==> config.mk <==
export PLATFORM = asap7
export DESIGN_NAME = regfile_scoreboard
export DESIGN_NICKNAME = d
export VERILOG_FILES = /design/src/rtl/regfile_scoreboard_pkg.sv /design/src/rtl/regfile_scoreboard_pending_counter_bank.sv /design/src/rtl/regfile_scoreboard.sv
export SDC_FILE = /design/constraint.sdc
export NUM_CORES = 2
export LEC_CHECK = 0
export BUFFER_PORTS_ARGS = -buffer_cell BUFx2_ASAP7_75t_R
export CAP_MARGIN = 5
export CORE_MARGIN = 1
export CORE_UTILIZATION = 32
export CORNER = BC
export DETAILED_ROUTE_END_ITERATION = 10
export PLACE_DENSITY = 0.46
export SLEW_MARGIN = 15
export SYNTH_ARGS = -nofsm -noshare
export SYNTH_HDL_FRONTEND = slang
export SYNTH_SLANG_ARGS = --single-unit
==> constraint.sdc <==
# times in ps, capacitances in fF
create_clock -name clk -period 613 [get_ports clk]
set_clock_uncertainty 10 [all_clocks]
set_input_delay 91.95 -clock clk [delete_from_list [all_inputs] [get_ports clk]]
set_output_delay 91.95 -clock clk [all_outputs]
set_load 1 [all_outputs]
==> src/rtl/regfile_scoreboard_pkg.sv <==
// rtl/regfile_scoreboard_pkg.sv - shared constants for the register file and pending-write scoreboard
package regfile_scoreboard_pkg;

    localparam int REG_IDX_W = 5;
    localparam int XLEN      = 32;

    // Decode control word shared with ID/WB; REG_WRITE drives wb_reg_write/id_reg_write.
    localparam int CONTROL_SIGNALS_WIDTH = 12;
    localparam int REG_WRITE             = 0;

    function automatic int cnt_max(input int cnt_w);
        return (1 << cnt_w) - 1;
    endfunction

endpackage

==> src/rtl/regfile_scoreboard_pending_counter_bank.sv <==
// rtl/regfile_scoreboard_pending_counter_bank.sv - per-register in-flight write counters
module pending_counter_bank
    import regfile_scoreboard_pkg::*;
#(
    parameter int NREGS = 32,
    parameter int CNT_W = 2
) (
    input  logic                     clk,
    input  logic                     rst_n,
    input  logic                     i_inc_en,
    input  logic [REG_IDX_W-1:0]     i_inc_idx,
    input  logic                     i_dec_en,
    input  logic [REG_IDX_W-1:0]     i_dec_idx,
    input  logic                     i_flush,
    output logic [NREGS*CNT_W-1:0]   o_cnt
);

    localparam logic [CNT_W-1:0] CNT_MAX = CNT_W'(cnt_max(CNT_W));

    logic [CNT_W-1:0] r_cnt [NREGS];
    logic [NREGS-1:0] w_inc;
    logic [NREGS-1:0] w_dec;

    always_comb begin
        w_inc = '0;
        w_dec = '0;
        for (int r = 0; r < NREGS; r++) begin
            w_inc[r] = i_inc_en && (i_inc_idx == REG_IDX_W'(r));
            w_dec[r] = i_dec_en && (i_dec_idx == REG_IDX_W'(r));
        end
    end

    // Flush wins over any issue/WB traffic on the same edge; both ends saturate.
    always_ff @(posedge clk) begin
        if (!rst_n || i_flush) begin
            for (int r = 0; r < NREGS; r++) begin
                r_cnt[r] <= '0;
            end
        end else begin
            for (int r = 0; r < NREGS; r++) begin
                if (w_inc[r] && !w_dec[r] && r_cnt[r] != CNT_MAX) begin
                    r_cnt[r] <= r_cnt[r] + 1'b1;
                end else if (w_dec[r] && !w_inc[r] && r_cnt[r] != '0) begin
                    r_cnt[r] <= r_cnt[r] - 1'b1;
                end
            end
        end
    end

    for (genvar g = 0; g < NREGS; g++) begin : g_out
        assign o_cnt[g*CNT_W +: CNT_W] = r_cnt[g];
    end

    // A write-back with nothing outstanding for that register is a protocol error.
    a_no_underflow: assert property (@(posedge clk) disable iff (!rst_n || i_flush)
        i_dec_en |-> (r_cnt[i_dec_idx] != '0));

endmodule

==> src/rtl/regfile_scoreboard.sv <==
// rtl/regfile_scoreboard.sv - integer register file with WB->ID bypass and RAW/overflow stall
module regfile_scoreboard
    import regfile_scoreboard_pkg::*;
#(
    parameter int XLEN  = 32,
    parameter int NREGS = 32,
    parameter int CNT_W = 2
) (
    input  logic                 clk,
    input  logic                 rst_n,
    input  logic                 wb_reg_write,
    input  logic [REG_IDX_W-1:0] wb_rd,
    input  logic [XLEN-1:0]      wb_data,
    input  logic [REG_IDX_W-1:0] id_rs1,
    input  logic [REG_IDX_W-1:0] id_rs2,
    input  logic                 id_rs1_used,
    input  logic                 id_rs2_used,
    input  logic [REG_IDX_W-1:0] id_rd,
    input  logic                 id_reg_write,
    input  logic                 id_issue,
    input  logic                 flush_cnt,
    output logic [XLEN-1:0]      rs1_data,
    output logic [XLEN-1:0]      rs2_data,
    output logic                 id_stall
);

    localparam logic [CNT_W-1:0] CNT_MAX = CNT_W'(cnt_max(CNT_W));

    logic [XLEN-1:0]        r_regs [NREGS];
    logic [NREGS*CNT_W-1:0] w_cnt_flat;
    logic [CNT_W-1:0]       w_cnt [NREGS];
    logic                   w_wb_we;
    logic                   w_rdy1;
    logic                   w_rdy2;
    logic                   w_ovf;
    logic                   w_inc_en;

    assign w_wb_we = wb_reg_write && (wb_rd != '0);

    always_ff @(posedge clk) begin
        if (!rst_n) begin
            for (int r = 0; r < NREGS; r++) begin
                r_regs[r] <= '0;
            end
        end else if (w_wb_we) begin
            r_regs[wb_rd] <= wb_data;
        end
    end

    always_comb begin
        rs1_data = '0;
        rs2_data = '0;
        if (id_rs1 != '0) begin
            rs1_data = (w_wb_we && wb_rd == id_rs1) ? wb_data : r_regs[id_rs1];
        end
        if (id_rs2 != '0) begin
            rs2_data = (w_wb_we && wb_rd == id_rs2) ? wb_data : r_regs[id_rs2];
        end
    end

    for (genvar g = 0; g < NREGS; g++) begin : g_cnt
        assign w_cnt[g] = w_cnt_flat[g*CNT_W +: CNT_W];
    end

    // A source with exactly one outstanding write is ready when that write lands now (bypass).
    assign w_rdy1 = (id_rs1 == '0) || (w_cnt[id_rs1] == '0) ||
                    (w_cnt[id_rs1] == CNT_W'(1) && w_wb_we && wb_rd == id_rs1);
    assign w_rdy2 = (id_rs2 == '0) || (w_cnt[id_rs2] == '0) ||
                    (w_cnt[id_rs2] == CNT_W'(1) && w_wb_we && wb_rd == id_rs2);
    assign w_ovf  = id_reg_write && (id_rd != '0) && (w_cnt[id_rd] == CNT_MAX) &&
                    !(w_wb_we && wb_rd == id_rd);

    assign id_stall = id_issue && ((id_rs1_used && !w_rdy1) || (id_rs2_used && !w_rdy2) || w_ovf);
    assign w_inc_en = id_issue && !id_stall && id_reg_write && (id_rd != '0);

    pending_counter_bank #(
        .NREGS (NREGS),
        .CNT_W (CNT_W)
    ) u_cnt_bank (
        .clk       (clk),
        .rst_n     (rst_n),
        .i_inc_en  (w_inc_en),
        .i_inc_idx (id_rd),
        .i_dec_en  (w_wb_we),
        .i_dec_idx (wb_rd),
        .i_flush   (flush_cnt),
        .o_cnt     (w_cnt_flat)
    );

endmodule

==> asap7_excerpts/config.mk <==
# Some lines of asap7/config.mk
# A value set with ?= is a default, which the design's own settings replace.
export DONT_USE_CELLS          = *x1p*_ASAP7* *xp*_ASAP7*
export DONT_USE_CELLS          += SDF* ICG*
export MIN_ROUTING_LAYER       ?= M2
export MIN_CLK_ROUTING_LAYER   ?= M4
export MAX_ROUTING_LAYER       ?= M7
==> asap7_excerpts/tech.lef <==
# Some lines of asap7/lef/asap7_tech_1x_201209.lef
LAYER M1
  TYPE ROUTING ;
  DIRECTION VERTICAL ;
  PITCH 0.036 ;
  WIDTH 0.018 ;
END M1
LAYER M2
  TYPE ROUTING ;
  DIRECTION HORIZONTAL ;
  WIDTH 0.018 ;
  PITCH 0.045 0.036 ;
END M2
LAYER M3
  TYPE ROUTING ;
  DIRECTION VERTICAL ;
  PITCH 0.036 ;
  WIDTH 0.018 ;
END M3
LAYER M4
  TYPE ROUTING ;
  DIRECTION HORIZONTAL ;
  PITCH 0.048 ;
  WIDTH 0.024 ;
END M4
LAYER M5
  TYPE ROUTING ;
  DIRECTION VERTICAL ;
  PITCH 0.048 ;
  WIDTH 0.024 ;
END M5
LAYER M6
  TYPE ROUTING ;
  DIRECTION HORIZONTAL ;
  PITCH 0.064 ;
  WIDTH 0.032 ;
END M6
LAYER M7
  TYPE ROUTING ;
  DIRECTION VERTICAL ;
  PITCH 0.064 ;
  WIDTH 0.032 ;
  TYPE ROUTING ;
  DIRECTION VERTICAL ;
END M7
# Some lines of asap7/lef/asap7sc7p5t_28_R_1x_220121a.lef
SITE asap7sc7p5t
  CLASS CORE ;
  SIZE 0.054 BY 0.270 ;
END asap7sc7p5t
==> asap7_excerpts/setRC.tcl <==
# Some lines of asap7/setRC.tcl
# Resistance in kohm and capacitance in fF, per um of wire. Final timing uses extracted values instead.
set_layer_rc -layer M2 -resistance 4.62311E-02 -capacitance 1.84542E-01
set_layer_rc -layer M3 -resistance 3.63251E-02 -capacitance 1.53955E-01
set_layer_rc -layer M4 -resistance 2.03083E-02 -capacitance 1.89434E-01
set_layer_rc -layer M5 -resistance 1.93005E-02 -capacitance 1.71593E-01
set_layer_rc -layer M6 -resistance 1.18619E-02 -capacitance 1.76146E-01
set_layer_rc -layer M7 -resistance 1.25311E-02 -capacitance 1.47030E-01
set_wire_rc -signal -resistance 3.23151E-02 -capacitance 1.73323E-01
set_wire_rc -clock -resistance 5.13971E-02 -capacitance 1.44549E-01
==> asap7_excerpts/cells.lib <==
/* An excerpt, not the whole library; the values are those that the flow read. It holds, for a
   selection of cell families, the type with the most instances after synthesis. Some cells of the
   worst setup path after layout are included. Delay tables are given for some arcs of that path.
   Further tables are examples, with their first few index points only. All files have the units and
   conditions of the first. Other cells, attributes and tables are omitted. */
/* asap7/lib/NLDM/asap7sc7p5t_AO_RVT_FF_nldm_211120.lib.gz */
library (asap7sc7p5t_AO_RVT_FF_nldm_211120) {
  delay_model : table_lookup;
  capacitive_load_unit (1,ff);
  leakage_power_unit : "1pW";
  time_unit : "1ps";
  voltage_unit : "1V";
  nom_temperature : 0;
  nom_voltage : 0.77;
  operating_conditions (PVT_0P77V_0C) {
    process : 1;
    temperature : 0;
    voltage : 0.77;
  }
  cell (AO21x1_ASAP7_75t_R) {
    area : 0.08748;
    leakage_power () {
      value : 82.0151;
    }
    pin (Y) {
      direction : output;
      function : "(A1 * A2) + (B)";
      max_capacitance : 46.08;
    }
    pin (A1) {
      direction : input;
      capacitance : 0.620008;
    }
    pin (A2) {
      direction : input;
      capacitance : 0.634173;
    }
    pin (B) {
      direction : input;
      capacitance : 0.634463;
    }
  }
}
/* asap7/lib/NLDM/asap7sc7p5t_INVBUF_RVT_FF_nldm_220122.lib.gz */
library (asap7sc7p5t_INVBUF_RVT_FF_nldm_211120) {
  lu_table_template (delay_template_7x7_x1) {
    variable_1 : input_net_transition;
    variable_2 : total_output_net_capacitance;
  }
  cell (BUFx2_ASAP7_75t_R) {
    area : 0.0729;
    leakage_power () {
      value : 86.9786;
    }
    pin (Y) {
      direction : output;
      function : "A";
      max_capacitance : 92.16;
      timing () {
        related_pin : "A";
        timing_sense : positive_unate;
        timing_type : combinational;
        cell_fall (delay_template_7x7_x1) {
          index_1 ("5, 10, 20, 40, 80, 160, 320");
          index_2 ("1.44, 2.88, 5.76, 11.52, 23.04, 46.08, 92.16");
          values ( \
            "13.3951, 15.6055, 19.421, 26.363, 39.8217, 66.6058, 120.096", \
            "15.033, 17.2451, 21.0313, 27.9712, 41.4448, 68.2199, 121.71", \
            "18.1586, 20.3794, 24.1683, 31.066, 44.5322, 71.325, 124.821", \
            "22.9131, 25.2633, 29.1814, 36.1697, 49.6531, 76.4239, 129.922", \
            "29.5341, 32.0679, 36.0939, 43.2757, 56.7233, 83.4518, 136.725", \
            "38.7051, 41.5085, 45.8997, 53.2235, 66.7106, 93.3994, 146.873", \
            "51.8613, 55.0698, 59.9474, 67.7138, 81.4166, 108.192, 161.789" \
          );
        }
      }
    }
    pin (A) {
      direction : input;
      capacitance : 0.577042;
    }
  }
}
/* asap7/lib/NLDM/asap7sc7p5t_OA_RVT_FF_nldm_211120.lib.gz */
library (asap7sc7p5t_OA_RVT_FF_nldm_211120) {
  lu_table_template (delay_template_7x7_x1) {
    variable_1 : input_net_transition;
    variable_2 : total_output_net_capacitance;
  }
  power_lut_template (power_template_7x7_x1) {
    variable_1 : input_transition_time;
    variable_2 : total_output_net_capacitance;
  }
  cell (OA211x2_ASAP7_75t_R) {
    area : 0.11664;
    leakage_power () {
      value : 109.87;
    }
    pin (Y) {
      direction : output;
      function : "(A1 * B * C) + (A2 * B * C)";
      max_capacitance : 92.16;
      timing () {
        related_pin : "A2";
        timing_sense : positive_unate;
        timing_type : combinational;
        cell_fall (delay_template_7x7_x1) {
          index_1 ("5, 10, 20, 40, 80, 160, 320");
          index_2 ("1.44, 2.88, 5.76, 11.52, 23.04, 46.08, 92.16");
          values ( \
            "22.2619, 25.0591, 29.6048, 37.3094, 51.3001, 78.3218, 131.979", \
            "23.5575, 26.3436, 30.8953, 38.6125, 52.609, 79.6357, 133.335", \
            "26.6167, 29.4031, 33.9049, 41.622, 55.6125, 82.6471, 136.315", \
            "32.2548, 35.0184, 39.5436, 47.3294, 61.2242, 88.2751, 141.917", \
            "40.6716, 43.6046, 48.3554, 56.2732, 70.4795, 97.5142, 151.143", \
            "52.8442, 56.0481, 61.1071, 69.2472, 83.2346, 110.642, 164.012", \
            "70.808, 74.3536, 79.8881, 88.4913, 102.952, 129.892, 183.625" \
          );
        }
      }
      internal_power () {
        related_pin : "C";
        when : "(!A1 * A2 * B)";
        rise_power (power_template_7x7_x1) {
          index_1 ("5, 10");
          index_2 ("1.44, 2.88, 5.76");
          values ( \
            "0.241871, 0.248194, 0.257926", \
            "0.239628, 0.245737, 0.255553" \
          );
        }
      }
    }
    pin (A1) {
      direction : input;
      capacitance : 0.541166;
    }
    pin (A2) {
      direction : input;
      capacitance : 0.570419;
    }
    pin (B) {
      direction : input;
      capacitance : 0.437017;
    }
    pin (C) {
      direction : input;
      capacitance : 0.447261;
    }
  }
}
/* asap7/lib/NLDM/asap7sc7p5t_SIMPLE_RVT_FF_nldm_211120.lib.gz */
library (asap7sc7p5t_SIMPLE_RVT_FF_nldm_250407) {
  cell (NAND2x1_ASAP7_75t_R) {
    area : 0.08748;
    cell_leakage_power : 73.0228;
    leakage_power () {
      value : 73.0228;
    }
    pin (Y) {
      direction : output;
      function : "(!A) + (!B)";
      max_capacitance : 46.08;
    }
    pin (A) {
      direction : input;
      capacitance : 1.07898;
    }
    pin (B) {
      direction : input;
      capacitance : 1.08055;
    }
  }
}
/* asap7/lib/NLDM/asap7sc7p5t_SEQ_RVT_FF_nldm_220123.lib */
library (asap7sc7p5t_SEQ_RVT_FF_nldm_220123) {
  power_lut_template (passive_power_template_7x1) {
    variable_1 : input_transition_time;
  }
  cell (DFFHQNx1_ASAP7_75t_R) {
    area : 0.2916;
    leakage_power () {
      value : 150.698;
    }
    pin (QN) {
      direction : output;
      function : "IQN";
      max_capacitance : 46.08;
    }
    pin (CLK) {
      direction : input;
      capacitance : 0.52201;
      internal_power () {
        when : "(!D * !QN)";
        fall_power (passive_power_template_7x1) {
          index_1 ("5, 10");
          values ( \
            "0.729938, 0.724046" \
          );
        }
      }
    }
    pin (D) {
      direction : input;
      capacitance : 0.62135;
    }
    ff (IQN,IQNN) {
      clocked_on : "CLK";
      next_state : "!D";
    }
  }
}
# [The excerpt's cells in the synthesized netlist]
[synth_cell_usage] cell_type="OA211x2" n=1899 area_um2=221.499
[synth_cell_usage] cell_type="NAND2x1" n=1266 area_um2=110.750
[synth_cell_usage] cell_type="AO21x1" n=1109 area_um2=97.015
[synth_cell_usage] cell_type="DFFHQNx1" n=1054 area_um2=307.346
[synth_cell_usage] cell_type="BUFx2" n=955 area_um2=69.620
[synth_cell_usage] cell_type="types not in the excerpt (37)" n=2167 area_um2=169.842
[synth_cell_usage] cell_type="total" n=8450 area_um2=976.073

# [Cell delays on the worst setup path of the routed design]
# Extracted parasitics: loads include the wires, and delays are computed at the effective capacitance, not at the whole load.
[layout_launch] path_type="input port to output port" port_arrival_ps=92.0
[layout_arcs] cell_type="BUFx8" arc="A -> Y" edge_in_out="fall -> fall" input_wire_delay_ps=0.1 input_slew_ps=0.2 fanout=22 load_cap_fF=42.18 arc_delay_ps=17.0
[layout_arcs] cell_type="BUFx6f" arc="A -> Y" edge_in_out="fall -> fall" input_wire_delay_ps=38.6 input_slew_ps=125.9 fanout=24 load_cap_fF=27.82 arc_delay_ps=36.4
[layout_arcs] cell_type="BUFx6f" arc="A -> Y" edge_in_out="fall -> fall" input_wire_delay_ps=22.4 input_slew_ps=75.6 fanout=72 load_cap_fF=72.02 arc_delay_ps=34.5
[layout_arcs] cell_type="OA211x2" arc="A2 -> Y" edge_in_out="fall -> fall" input_wire_delay_ps=55.5 input_slew_ps=179.4 fanout=1 load_cap_fF=0.68 arc_delay_ps=53.3
[layout_arcs] cell_type="AO21x1" arc="B -> Y" edge_in_out="fall -> fall" input_wire_delay_ps=0.0 input_slew_ps=13.1 fanout=1 load_cap_fF=1.48 arc_delay_ps=19.0
[layout_arcs] cell_type="AO32x1" arc="B1 -> Y" edge_in_out="fall -> fall" input_wire_delay_ps=0.2 input_slew_ps=12.9 fanout=1 load_cap_fF=1.45 arc_delay_ps=25.0
[layout_arcs] cell_type="OA211x2" arc="A1 -> Y" edge_in_out="fall -> fall" input_wire_delay_ps=0.3 input_slew_ps=13.8 fanout=1 load_cap_fF=0.95 arc_delay_ps=23.2
[layout_arcs] cell_type="AO21x1" arc="B -> Y" edge_in_out="fall -> fall" input_wire_delay_ps=0.1 input_slew_ps=11.7 fanout=1 load_cap_fF=4.36 arc_delay_ps=25.1
[layout_arcs] cell_type="BUFx2" arc="A -> Y" edge_in_out="fall -> fall" input_wire_delay_ps=2.0 input_slew_ps=29.3 fanout=1 load_cap_fF=1.35 arc_delay_ps=20.2
[layout_capture] arrival_ps=465.1 required_ps=511.0 slack_ps=46.0

==> flow_summary_export.csv <==
group,metric,value,unit
status,status,"finished with violations",
status,violations,"slew limit",
timing,setup_slack,46.0,ps
floorplanning,die_y,57.2,µm
cells_and_area,nFillCells,14300,
power_and_ir_drop,powerDensity,6480,nW/µm²
floorplanning,row_count,204,
routing,drtPass1Iterations,5,
worst_setup_path,r2r_cells,10,
routing,wl,39000,µm
floorplanning,start_util,0.321,
timing,relSlewSlack,-0.0881,
timing,finalCritPeriodShare,0.925,
power_and_ir_drop,power.leakage,719,nW
synth,yosysMostFrequentCell,"OA211x2",
synth,synth_top_area_frac,0.315,
global_routing,grt_start_max_net_pins,158,
synth,synth_seq_cells,1054,
placement,placed_area,957,µm²
worst_setup_path,slowest_stage,"OA211x2",
power_and_ir_drop,total_power,6.44,mW
clock_tree,cts_max_path_buffers,3,
global_routing,grt_overflow,0,
timing,finalMaxSlewViolations,45,
clock_tree,htreeDepth,2,
worst_setup_path,cp_max_fo,72,
clock_tree,root_buffer,"BUFx16f",
placement,dpl.hpwl,22400,µm
cells_and_area,drive_gt1_frac,0.339,
timing,rsz0062_at_grt,"no",
worst_setup_path,critical_path_required,511,ps
worst_setup_path,cp-start-kind,"input pin",
worst_setup_path,critPathArrivalTime,465,ps
synth,synth_nets,8510,
routing,ant_nets,0,
timing,clock.fmax,1.76,GHz
synth,syn_avg_cell_area,0.116,µm²
power_and_ir_drop,ir_worst_vdd,4.05,mV
routing,drt_iter0_drc,2572,
synth,seq_area_frac_synth,0.315,
worst_setup_path,path_cells,"BUFx8 -> BUFx6f -> BUFx6f -> OA211x2 -> AO21x1 -> AO32x1 -> OA211x2 -> AO21x1 -> BUFx2",
clock_tree,cts_buffers,61,
cells_and_area,area_growth,1.87,%
cells_and_area,antenna_cells,0,
clock_tree,postCtsSetupBuffers,0,
run,max_cap_violations,0,
worst_setup_path,crit_path_start,"id_rs2[1]",
cells_and_area,utilization,0.327,
worst_setup_path,end_kind,"primary output",
clock_tree,cts_tree,"built",
worst_setup_path,cp.depth,9,
worst_setup_path,cpPeakStageDelay,53,ps
worst_setup_path,cp-endpoint,"rs2_data[5]",
timing,setup_tns,0,ps
routing,drc_errors,0,
synth,async_reset_ff_frac,0,
synth,synthTopCellsByCount,"OA211x2 (1899), NAND2x1 (1266), AO21x1 (1109)",
worst_setup_path,path_buf_inv,4,
cells_and_area,fin_area,994,µm²
global_routing,grt_pass1_vias,69700,
global_routing,grt_first_pass_wirelength,51900,µm
synth,synth_top_cell_by_area,"DFFHQNx1",
worst_setup_path,cp_top_family,"compound AO/OA/AOI/OAI gates",
clock_tree,cts_hold_buf,0,
floorplanning,core,3040,µm²
timing,min_period,567,ps
routing,wire_per_inst,4.56,µm
floorplanning,die_w,57.2,µm
clock_tree,clock-sinks,1054,
worst_setup_path,critical_path_class,"in -> out",
placement,dpl_worst_slack,104,ps
timing,setup_viol,0,
routing,dr_total_vias,86300,
worst_hold_path,hold_class,"reg -> reg",
worst_setup_path,ff2ff_setup_slack,233,ps
worst_setup_path,timing.rr.end,"u_cnt_bank.r_cnt[0][15]$_SDFFCE_PN0P_",
synth,synthFlopType,"DFFHQNx1",
clock_tree,clkLatencyLatePin,89,ps
routing,viasPerCell,10.1,
timing,worstMarginPinSlew,348,ps
synth,syn_inst,8450,
timing,hold_viol,0,
clock_tree,clk_pin_slew_worst_paths,15,ps
placement,io_buffer_count,124,
cells_and_area,nNetsFinal,7947,
worst_setup_path,r2r-start,"u_cnt_bank.r_cnt[0][8]$_SDFFCE_PN0P_",
floorplanning,dieArea,3280,µm²
synth,ys_warn_count,1,
synth,synthDistinctLibCells,42,
global_routing,globalRouteTotalUtil,0.135,
synth,synth.area.top_cells,"DFFHQNx1 (31%), OA211x2 (23%), NAND2x1 (11%), AO21x1 (9.9%), BUFx2 (7.1%)",
synth,syn_area,976,µm²
clock_tree,post_cts_resized,0,
floorplanning,pin_count,125,
placement,gp_congestion,0.593,
## worst min path at each step
stage	from	endpoint	slack (ps)	depth (start not counted)
floorplan	u_cnt_bank.r_cnt[1][16]$_SDFFCE_PP0P_	u_cnt_bank.r_cnt[1][17]$_SDFFCE_PP0P_	33	1
global route	u_cnt_bank.r_cnt[1][16]$_SDFFCE_PP0P_	u_cnt_bank.r_cnt[1][17]$_SDFFCE_PP0P_	34	1
global placement	u_cnt_bank.r_cnt[1][17]$_SDFFCE_PP0P_	u_cnt_bank.r_cnt[1][17]$_SDFFCE_PP0P_	36	1
detailed placement	u_cnt_bank.r_cnt[1][17]$_SDFFCE_PP0P_	u_cnt_bank.r_cnt[1][17]$_SDFFCE_PP0P_	37	1
finish	u_cnt_bank.r_cnt[1][16]$_SDFFCE_PP0P_	u_cnt_bank.r_cnt[1][17]$_SDFFCE_PP0P_	33	1
CTS	flush_cnt	u_cnt_bank.r_cnt[1][26]$_SDFFCE_PP0P_	23	4
## cell usage in the layout, fill, tap and decap left out, types with 36 or more instances in the layout
cell / Yosys / final
BUFx6f: 10 / 75
OR2x2: 58 / 58
AO32x1: 52 / 52
AO221x1: 36 / 36
BUFx2: 955 / 129
OA211x2: 1899 / 1899
BUFx3: 11 / 149
INVx1: 818 / 813
OR3x1: 401 / 401
AND3x1: 245 / 241
OR4x1: 36 / 36
AO21x1: 1109 / 1109
AND2x2: 64 / 61
NAND2x1: 1266 / 1243
NOR2x1: 138 / 136
BUFx24: 0 / 62
OA21x2: 117 / 117
DFFHQNx1: 1054 / 1054
## cell type report
class	instances	area, µm²	area share
Sequential cell	1054	307	0.309
Clock inverter	14	2.33	0.00235
Timing Repair Buffer	353	35.4	0.0356
Inverter	822	36.1	0.0363
Multi-Input combinational cell	5595	562	0.565
Tap cell	614	17.9	0.0180
Clock buffer	100	33.3	0.0335
## registers in the layout, summed over array words and instances, names as in the netlist
name and flops:
r_regs 992, u_cnt_bank.r_cnt 62
## routing by layer
layer	wire length, µm	share of wire	vias up	global-route usage
M7	0	0	-	0
M6	12	0.00031	0	0
M5	763	0.020	12	0.0175
M4	4370	0.11	500	0.0374
M3	18700	0.48	6793	0.275
M2	15200	0.39	50200	0.326
M1	-	-	28800	-
## per-stage QoR
stage	cells	hold slack (ps)
5_1_grt	8552	33.7
3_5_place_dp	8433	36.7
2_1_floorplan	8450	32.7
3_3_place_gp	8433	35.5
4_1_cts	8547	22.6
6_report	8552	32.5
## cell families after synthesis
| family | synth area share |
|---|---|
| compound gates | 0.364 |
| xor+xnor | 0.00379 |
| flops | 0.315 |
| simple gates | 0.206 |
| buf+inv | 0.111 |
## where the power goes
group | switching [mW] | total [mW] | internal [mW]
logic | 0.616 | 1.06 | 0.446
clock network | 1.08 | 2.72 | 1.64
registers | 0.0229 | 2.66 | 2.64
total | 1.72 | 6.44 | 4.72
Note: power is estimated with default switching activity, not from simulation.
